### config.mk
export PLATFORM = ihp-sg13g2
export DESIGN_NAME = dco_ctrl_encoder
export DESIGN_NICKNAME = d
export VERILOG_FILES = /design/src/rtl/dco_ctrl_encoder.sv
export SDC_FILE = /design/constraint.sdc
export NUM_CORES = 1
export LEC_CHECK = 0
export BUFFER_PORTS_ARGS = -buffer_cell sg13g2_buf_4
export CORE_UTILIZATION = 40
export CTS_CLUSTER_SIZE = 8
export DETAILED_ROUTE_END_ITERATION = 7
export PLACE_DENSITY = 0.62
export SYNTH_ARGS = -nofsm -noshare
export SYNTH_HDL_FRONTEND = slang
export SYNTH_SLANG_ARGS = --single-unit
### constraint.sdc
create_clock -name refclk -period 2.5 [get_ports refclk]
set_input_delay 0.125 -clock refclk [delete_from_list [all_inputs] [get_ports refclk]]
set_output_delay 0.125 -clock refclk [all_outputs]
set_load 0.03 [all_outputs]
### src/rtl/dco_ctrl_encoder.sv
// rtl/dco_ctrl_encoder.sv - DCO tuning word to coarse/fine bank encoder with sigma-delta fine dither
//
// Purpose: clamps the loop filter's signed tuning word onto an offset-binary range and splits it into
// a binary coarse bank code and a thermometer fine bank. The fractional LSBs are dithered onto the fine
// bank by a first-order sigma-delta. After every coarse step the dither is frozen for SETTLE_CYC cycles.
// Optional macro DCO_ENC_DWA_EN: rotate fine-bank element selection (data-weighted averaging).
//
// Ports:
//   refclk       in   loop reference clock, all state on posedge
//   reset        in   asynchronous active-high reset
//   dctrl        in   signed 32-bit tuning word, 0 = centre frequency
//   dctrl_valid  in   dctrl is sampled on this edge
//   hold         in   freeze all outputs, dither and settle counter
//   coarse_code  out  binary coarse bank code
//   fine_therm   out  fine bank unit-element enables
//   sat_hi       out  last accepted word clamped high
//   sat_lo       out  last accepted word clamped low
//   settling     out  dither frozen after a coarse change
//   coarse_chg   out  one-cycle pulse when coarse_code changes
module dco_ctrl_encoder #(
    parameter int FRAC_BITS   = 4,
    parameter int FINE_BITS   = 6,
    parameter int COARSE_BITS = 6,
    parameter int SETTLE_CYC  = 4
) (
    input  logic                        refclk,
    input  logic                        reset,
    input  logic signed [31:0]          dctrl,
    input  logic                        dctrl_valid,
    input  logic                        hold,
    output logic [COARSE_BITS-1:0]      coarse_code,
    output logic [(2**FINE_BITS)-1:0]   fine_therm,
    output logic                        sat_hi,
    output logic                        sat_lo,
    output logic                        settling,
    output logic                        coarse_chg
);

    localparam int TOTAL = FRAC_BITS + FINE_BITS + COARSE_BITS;
    localparam int NFINE = 2**FINE_BITS;
    localparam logic signed [32:0] OFFSET = 33'sd1 <<< (TOTAL - 1);
    localparam logic signed [32:0] U_MAX  = (33'sd1 <<< TOTAL) - 33'sd1;
    localparam logic [COARSE_BITS-1:0] COARSE_RST = {1'b1, {(COARSE_BITS-1){1'b0}}};
    localparam logic [7:0] SETTLE_INIT = 8'(SETTLE_CYC);

    typedef enum logic {TRACK, SETTLE} state_t;

    state_t                   state_q, state_d;
    logic [7:0]               cnt_q, cnt_d;
    logic [FRAC_BITS-1:0]     acc_q, acc_d;
    logic [COARSE_BITS-1:0]   coarse_q, coarse_d;
    logic [NFINE-1:0]         fine_q, fine_d;
    logic                     sat_hi_q, sat_hi_d;
    logic                     sat_lo_q, sat_lo_d;
    logic                     chg_q, chg_d;

    logic signed [32:0]       u_raw;
    logic [TOTAL-1:0]         u_c;
    logic [FRAC_BITS-1:0]     frac;
    logic [FINE_BITS-1:0]     fine_f;
    logic [COARSE_BITS-1:0]   coarse_f;
    logic [FRAC_BITS:0]       sum;
    logic                     carry;
    logic [FINE_BITS:0]       fine_n;
    logic [NFINE-1:0]         ones;
    logic [NFINE-1:0]         mask;
    logic                     lo_c, hi_c;

`ifdef DCO_ENC_DWA_EN
    logic [FINE_BITS-1:0]     ptr_q, ptr_d;
    logic [2*NFINE-1:0]       rot;
`endif

    // Offset-binary conversion is done one bit wider than the input so the
    // sign of the sum directly flags a low clamp.
    assign u_raw = $signed({dctrl[31], dctrl}) + OFFSET;

    always_comb begin
        lo_c     = (u_raw < 33'sd0);
        hi_c     = (u_raw > U_MAX);
        u_c      = lo_c ? '0 : (hi_c ? '1 : u_raw[TOTAL-1:0]);
        frac     = u_c[FRAC_BITS-1:0];
        fine_f   = u_c[FRAC_BITS +: FINE_BITS];
        coarse_f = u_c[TOTAL-1 -: COARSE_BITS];
        sum      = {1'b0, acc_q} + {1'b0, frac};
    end

    always_comb begin
        state_d  = state_q;
        cnt_d    = cnt_q;
        acc_d    = acc_q;
        coarse_d = coarse_q;
        fine_d   = fine_q;
        sat_hi_d = sat_hi_q;
        sat_lo_d = sat_lo_q;
        chg_d    = 1'b0;
        carry    = 1'b0;
        fine_n   = '0;
        ones     = '1;
        mask     = '0;
`ifdef DCO_ENC_DWA_EN
        ptr_d    = ptr_q;
        rot      = '0;
`endif
        if (!hold) begin
            if (state_q == SETTLE) begin
                cnt_d = cnt_q - 8'd1;
                if (cnt_q == 8'd1) begin
                    state_d = TRACK;
                end
            end
            if (dctrl_valid) begin
                sat_hi_d = hi_c;
                sat_lo_d = lo_c;
                if (coarse_f != coarse_q) begin
                    // A coarse step overrides any pending settle expiry.
                    coarse_d = coarse_f;
                    chg_d    = 1'b1;
                    acc_d    = '0;
                    cnt_d    = SETTLE_INIT;
                    state_d  = SETTLE;
                end else if (state_q == TRACK) begin
                    acc_d = sum[FRAC_BITS-1:0];
                    carry = sum[FRAC_BITS];
                end else begin
                    acc_d = '0;
                end
                fine_n = {1'b0, fine_f} + {{FINE_BITS{1'b0}}, carry};
                // fine_n may equal NFINE; the shift then clears all bits and mask becomes all ones.
                mask   = ~(ones << fine_n);
`ifdef DCO_ENC_DWA_EN
                rot    = {mask, mask} << ptr_q;
                fine_d = rot[2*NFINE-1:NFINE];
                ptr_d  = ptr_q + fine_n[FINE_BITS-1:0];
`else
                fine_d = mask;
`endif
            end
        end
    end

    always_ff @(posedge refclk or posedge reset) begin
        if (reset) begin
            state_q  <= TRACK;
            cnt_q    <= '0;
            acc_q    <= '0;
            coarse_q <= COARSE_RST;
            fine_q   <= '0;
            sat_hi_q <= 1'b0;
            sat_lo_q <= 1'b0;
            chg_q    <= 1'b0;
        end else begin
            state_q  <= state_d;
            cnt_q    <= cnt_d;
            acc_q    <= acc_d;
            coarse_q <= coarse_d;
            fine_q   <= fine_d;
            sat_hi_q <= sat_hi_d;
            sat_lo_q <= sat_lo_d;
            chg_q    <= chg_d;
        end
    end

`ifdef DCO_ENC_DWA_EN
    always_ff @(posedge refclk or posedge reset) begin
        if (reset) begin
            ptr_q <= '0;
        end else begin
            ptr_q <= ptr_d;
        end
    end
`endif

    assign coarse_code = coarse_q;
    assign fine_therm  = fine_q;
    assign sat_hi      = sat_hi_q;
    assign sat_lo      = sat_lo_q;
    assign settling    = (state_q == SETTLE);
    assign coarse_chg  = chg_q;

endmodule

==> results of run 1 <==
path summary, 6_finish.rpt:
kind | startpoint | end | slack, ns | cells past startpoint
setup reg to reg | coarse_code[3]$_DFFE_PP0P_ | fine_therm[42]$_DFFE_PP0P_ | 0.47 | 11
hold reg to reg | fine_therm[37]$_DFFE_PP0P_ | fine_therm[37]$_DFFE_PP0P_ | 0.29 | 2
setup / recovery | dctrl[18] | fine_therm[42]$_DFFE_PP0P_ | 0.29 | 12
hold / removal | hold | cnt_q[3]$_DFFE_PP0N_ | 0.04 | 2
min in group asynchronous | reset | settling$_DFFE_PP0N_ | 0.14 | 2
max in group asynchronous | reset | fine_therm[1]$_DFFE_PP0P_ | 1.60 | 5
routing by layer:
metal | track usage [%] | vias up | part of all wire, %
Metal5 | 0 | - | 0
Metal1 | - | 2322 | -
Metal3 | 13.89 | 141 | 46
Metal2 | 20.94 | 2157 | 50
Metal4 | 0 | 0 | 3.6
layout by cell type, fill, tap and decap left out:
cell type  Yosys  final
buf_4          2    109
dfrbpq_1      86     86
o21ai_1       68     68
buf_1         30     65
inv_1         47     57
nand2_1       51     51
a21oi_1       51     51
nor2_1        36     36
a22oi_1       30     30
nand2b_1      20     20
buf_16         0     16
and2_1        15     15
nand3_1       14     14
a21o_1        11     11
nor4_1        10     10
nor3_1        10     10
nand4_1        8      8
a221oi_1       8      8
mux2_1         6      6
or2_1          6      6
buf_2          6      6
nor2b_1        5      5
nor4_2         5      5
a21oi_2        5      5
or4_1          4      4
and3_1         4      4
xor2_1         4      4
xnor2_1        3      3
or3_1          2      2
nor3_2         2      2
nand3b_1       2      2
buf_8          1      2
nand2_2        1      1
nor2_2         1      1
state kept, by name (all words and copies together) (netlist names):
register	count
sat_hi	1
sat_lo	1
coarse_chg	1
settling	1
fine_therm	64
coarse_code	6
acc_q	4
cnt_q	8
metrics by stage:
stage | util (%) | setup TNS (ns) | instance area [sq um] | total power [mW]
CTS | 53.30 | 0 | 11140 | 4.170
floorplan | - | 0 | 8524 | 2.450
detailed placement | 49.45 | -0.1781 | 10330 | 2.730
global route | 53.30 | 0 | 11140 | 4.285
finish | 53.30 | 0 | 11140 | 4.145
global placement | 49.45 | 0 | 10330 | 2.721
cell type report:
cell class / count / share of cell area (%)
clock buffers: 17 / 6.730
flip-flops and latches: 86 / 37.84
clock inverters: 10 / 0.4888
inverters: 47 / 2.298
repair buffers: 181 / 19.15
multi-input cells: 382 / 33.50
critical path: cells and delay by family:
| kind | cells | cell delay (ns) |
|---|---|---|
| buffers and inverters | 2 | 0.21 |
| AOI/OAI and AO/OA | 3 | 0.38 |
| and+or+nand+nor | 7 | 1.65 |
power by group through the flow:
stage                     Clock, mW  Combinational, mW  Sequential [mW]
after floorplan                   0              0.228             2.22
after global placement            0              0.596             2.12
after detailed placement          0              0.603             2.13
after CTS                      1.45              0.607             2.11
after global routing           1.51              0.651             2.13
final                          1.43              0.599             2.11
cells by family (layout without fill, tap and decap cells):
kind of cell / Yosys count / count (layout) / share of synthesized area [%]
compound gates: 173 / 173 / 20.34
buf+inv: 86 / 255 / 6.812
simple gates: 196 / 196 / 20.95
xor+xnor: 7 / 7 / 1.192
mux: 6 / 6 / 1.277
flops: 86 / 86 / 49.43
==> impl_metrics.ini, run 1 <==
[status]
status = finished with violations
violations = max-fanout violations

[worst_setup_path]
path_cells = buf_4 > nand4_1 > nor4_2 > a21oi_2 > or4_1 > or4_1 > or4_1 > o21ai_1 > and2_1 > buf_1 > nand2_1 > o21ai_1
worstSetupStartpointType = input port
critPathKind = input port to register
cpMostUsedCell = or4_1
crit_required_ns = 2.66
cpMaxStageDelayCell = nor4_2
worstPathMaxFanout = 8
crit_path_end_kind = register
arrival_ns = 2.37
cp_slowest_stage_delay_ns = 0.32

[detailed_routing]
wl_metal3_um = 9597
drt_first_pass_iters = 4
wire_per_inst_um = 28.82
metal2Wirelength_um = 10480
num_vias = 4620
metal4WireLength_um = 758
dr.first_iter.drc_count = 337
drc = 0
ant_nets = 0
totalWireLength_um = 20840
viasPerCell = 6.390

[place]
routabilityCongestion = 0.5415
dp_slack_ns = -0.02966
io_buffers = 109
numPlacedInstances = 696
dpl.hpwl_um = 16400

[timing]
max_freq_mhz = 452.1
fin_crit_ns = 2.212
worst_slew_pin_slew_ns = 0.4131
setup_ws_ns = 0.2880
rsz0062_at_grt = false
finalMaxSlewViolations = 0
setup_violations = 0
fin_worst_skew_ns = 0.01692
fin_crit_sh_pct = 88.48
drv_fanout = 1
timing.hold.ws_ns = 0.03924
finalHoldViolCount = 0
relSlewSlack_pct = 83.52

[floorplan]
core_area_sq_mm = 0.02089
die_area_sq_mm = 0.03275
die_w_um = 181.0
start_util_pct = 40.80
dieHeight_um = 181.0
rows = 38
pin_count = 110
taps = 0

[cts]
cts_root_buf = buf_8
clockBufferDepth = 2
cts_setup_buffers = 0
htree_levels = 4
cts-hold-fix-buffers = 0
clk_latency_ns = 0.30
clock_sinks = 86
cts_buffers = 17
cts_resized = 0
clk_pin_slew_ns = 0.03
cts_tree = done

[global_route]
antenna_found_initial = 0
overflow = 0
grt_use_total_pct = 8.515
grt_first_pass_wirelength_um = 32130
grt_pass1_vias = 4747
grt_max_degree = 17

[synthesis]
synth-seq-cells = 86
synth_flop_cell = dfrbpq_1
yosysSeqAreaShare_pct = 49.43
yosysWarnings = 1
synth_top_area_cell = dfrbpq_1
yosys.area.top_type_share_pct = 49.43
ys_types = 33
synthTopCellsByArea = dfrbpq_1 (49%), o21ai_1 (7.2%), a21oi_1 (5.4%)
synthCells = 554
yosysMostFrequentCell = dfrbpq_1
synthTopCellsByCount = dfrbpq_1 (86), o21ai_1 (68), a21oi_1 (51), nand2_1 (51), inv_1 (47)
avgSynthCellArea_sq_um = 15.39
netlist_area_sq_mm = 0.008524
synth_nets = 590

[finish]
syn2layout_area_growth_pct = 30.63
seqCellArea_sq_mm = 0.004213
final_layout_size_suffix_gt1_share_pct = 20.33
multi_input_area_sq_mm = 0.003730
num-fill-cells = 1178
nets = 751
num_antenna_cells = 0
finalNonFillerCells = 723

[power]
ir_worst_vdd_uv = 10790
swShare_pct = 21.28
power.density_mw_per_mm2 = 372.2
p_switching_mw = 0.8821
internal_power_mw = 3.262
power.clock.fraction_pct = 34.6
leakage_nw = 688.7
pwr-share-seq_pct = 51.0
power_frac_comb_pct = 14.4

[min_path]
worstHoldPathType = input port to register

[run]
drv_cap = 0
Power figures use the tool's default switching activity.
==> run 2: changes to the inputs <==
==> constraint.sdc (replaced) <==
create_clock -name refclk -period 2.8 [get_ports refclk]
set_input_delay 0.14 -clock refclk [delete_from_list [all_inputs] [get_ports refclk]]
set_output_delay 0.14 -clock refclk [all_outputs]
set_load 0.03 [all_outputs]
==> run 2 against run 1 <==
  * The flow still finishes with violations (max-fanout violations)
  * Non-clock buffer count down 17
  * Sequential cell count did not move
  * Highest routed layer unchanged
  * Clock-buffer cell count is the same
  * Power shrank 11%
  * Sequential share of layout area is 0.51 points higher
  * Register-to-register slack gained 0.20 ns
  * Largest cell class unchanged
==> impl_metrics.ini, run 2 (synthesis results as in run 1) <==
[cts]
clk_latency_ns = 0.30
cts_setup_buffers = 0
clockBufferDepth = 2
clk_pin_slew_ns = 0.03
htree_levels = 4
cts_buffers = 17
cts-hold-fix-buffers = 0
clock_sinks = 86
cts_tree = done
cts_resized = 0
cts_root_buf = buf_8

[floorplan]
rows = 38
die_w_um = 181.0
taps = 0
core_area_sq_mm = 0.02089
dieHeight_um = 181.0
start_util_pct = 40.80
die_area_sq_mm = 0.03275
pin_count = 110

[detailed_routing]
viasPerCell = 6.446
num_vias = 4551
totalWireLength_um = 20660
dr.first_iter.drc_count = 247
drc = 0
drt_first_pass_iters = 4
wire_per_inst_um = 29.27
ant_nets = 0

[run]
drv_cap = 0

[power]
ir_worst_vdd_uv = 14510
power.density_mw_per_mm2 = 334.9
leakage_nw = 697.6

[global_route]
antenna_found_initial = 0
grt_pass1_vias = 4692
overflow = 0
grt_use_total_pct = 8.596
grt_first_pass_wirelength_um = 32470
grt_max_degree = 17

[place]
numPlacedInstances = 679
dpl.hpwl_um = 16190
routabilityCongestion = 0.5360
io_buffers = 109
dp_slack_ns = 0.1633

[worst_setup_path]
arrival_ns = 2.53
worst_r2r_path_depth = 11
path_cells = buf_4 > nand4_1 > nor4_2 > buf_1 > a21oi_1 > a22oi_1 > a22oi_1 > nand2_1 > buf_1 > nand3_1 > a21oi_2 > buf_1 > nand2_1 > o21ai_1
cpMostUsedCell = buf_1
crit_path_end_kind = register
r2r-start = coarse_code[0]$_DFFE_PP0P_
worstPathMaxFanout = 8
r2r-end = fine_therm[54]$_DFFE_PP0P_
rrSetupSlack_ns = 0.67
cp_slowest_stage_delay_ns = 0.30
cpMaxStageDelayCell = nor4_2
worstSetupStartpointType = input port
crit_required_ns = 2.96
critPathKind = input port to register

[finish]
syn2layout_area_growth_pct = 28.88
nets = 734
final_cell_mix = buf_4 (109), dfrbpq_1 (86), o21ai_1 (68), inv_1 (57), buf_1 (54)
multi_input_area_sq_mm = 0.003730
seqCellArea_sq_mm = 0.004213
finalNonFillerCells = 706
final_layout_size_suffix_gt1_share_pct = 19.97
num-fill-cells = 1183
post-route-util_pct = 52.59
num_antenna_cells = 0
largest_reg_flops = 64
layout_commonest_cell = buf_4

[timing]
setup_violations = 0
fin_worst_skew_ns = 0.01138
fin_crit_ns = 2.371
tns_ns = 0
finalMaxSlewViolations = 0
fin_crit_sh_pct = 84.67
setup_ws_ns = 0.4292
finalHoldViolCount = 0
relSlewSlack_pct = 83.63
rsz0062_at_grt = false
drv_fanout = 1
worst_slew_pin_slew_ns = 0.4104
timing.hold.ws_ns = 0.06124
max_freq_mhz = 421.8

[min_path]
hold_path_end = cnt_q[3]$_DFFE_PP0N_
worstHoldStart = hold
worstHoldPathType = input port to register
min_delay_path_depth = 2

[status]
violations = max-fanout violations
status = finished with violations
==> run 2: cell count changes in the layout (fill, tap and decap cells not counted), sizes merged <==
| cell | change |
|---|---|
| buf | -17 |
==> run 2: metal layers <==
layer | global-route usage, % | wire [um] | up-vias
Metal5 | 0 | 0 | -
Metal4 | 0.1504 | 732 | 0
Metal3 | 13.83 | 9608 | 112
Metal2 | 21.24 | 10320 | 2153
Metal1 | - | - | 2286
==> run 2: final cells by class <==
class	count	share of cell area (%)
sequential	86	38.35
multi-input combinational	382	33.96
timing repair buffer	164	18.05
clock buffer	17	6.821
inverter	47	2.329
clock inverter	10	0.4955
==> run 2: worst max-delay path, delay by kind of cell <==
family | cells | cell delay, ns
buffers and inverters | 4 | 0.65
AND/OR/NAND/NOR | 5 | 0.98
AO/OA/AOI/OAI | 5 | 0.76
==> run 2: worst max path at each step <==
stage              start  slack [ns]                          to  depth (start not counted)
6_report       dctrl[21]        0.43  fine_therm[54]$_DFFE_PP0P_                         14
2_1_floorplan  dctrl[20]        0.69  fine_therm[29]$_DFFE_PP0P_                         13
5_1_grt        dctrl[20]        0.19  fine_therm[54]$_DFFE_PP0P_                         14
4_1_cts        dctrl[21]        0.47  fine_therm[54]$_DFFE_PP0P_                         14
3_3_place_gp   dctrl[20]        0.17  fine_therm[59]$_DFFE_PP0P_                         14
3_5_place_dp   dctrl[21]        0.16  fine_therm[54]$_DFFE_PP0P_                         14
==> run 2: through the flow <==
stage	power [mW]	area, sq um
2_1_floorplan	2.187	8524
3_3_place_gp	2.427	10180
3_5_place_dp	2.435	10180
4_1_cts	3.701	10990
5_1_grt	3.806	10990
6_report	3.679	10990
==> run 2: where the power goes <==
| group | internal, mW | switching, mW |
|---|---|---|
| Clock | 0.865 | 0.395 |
| Sequential | 1.82 | 0.0717 |
| Combinational | 0.229 | 0.302 |
| Total | 2.91 | 0.769 |
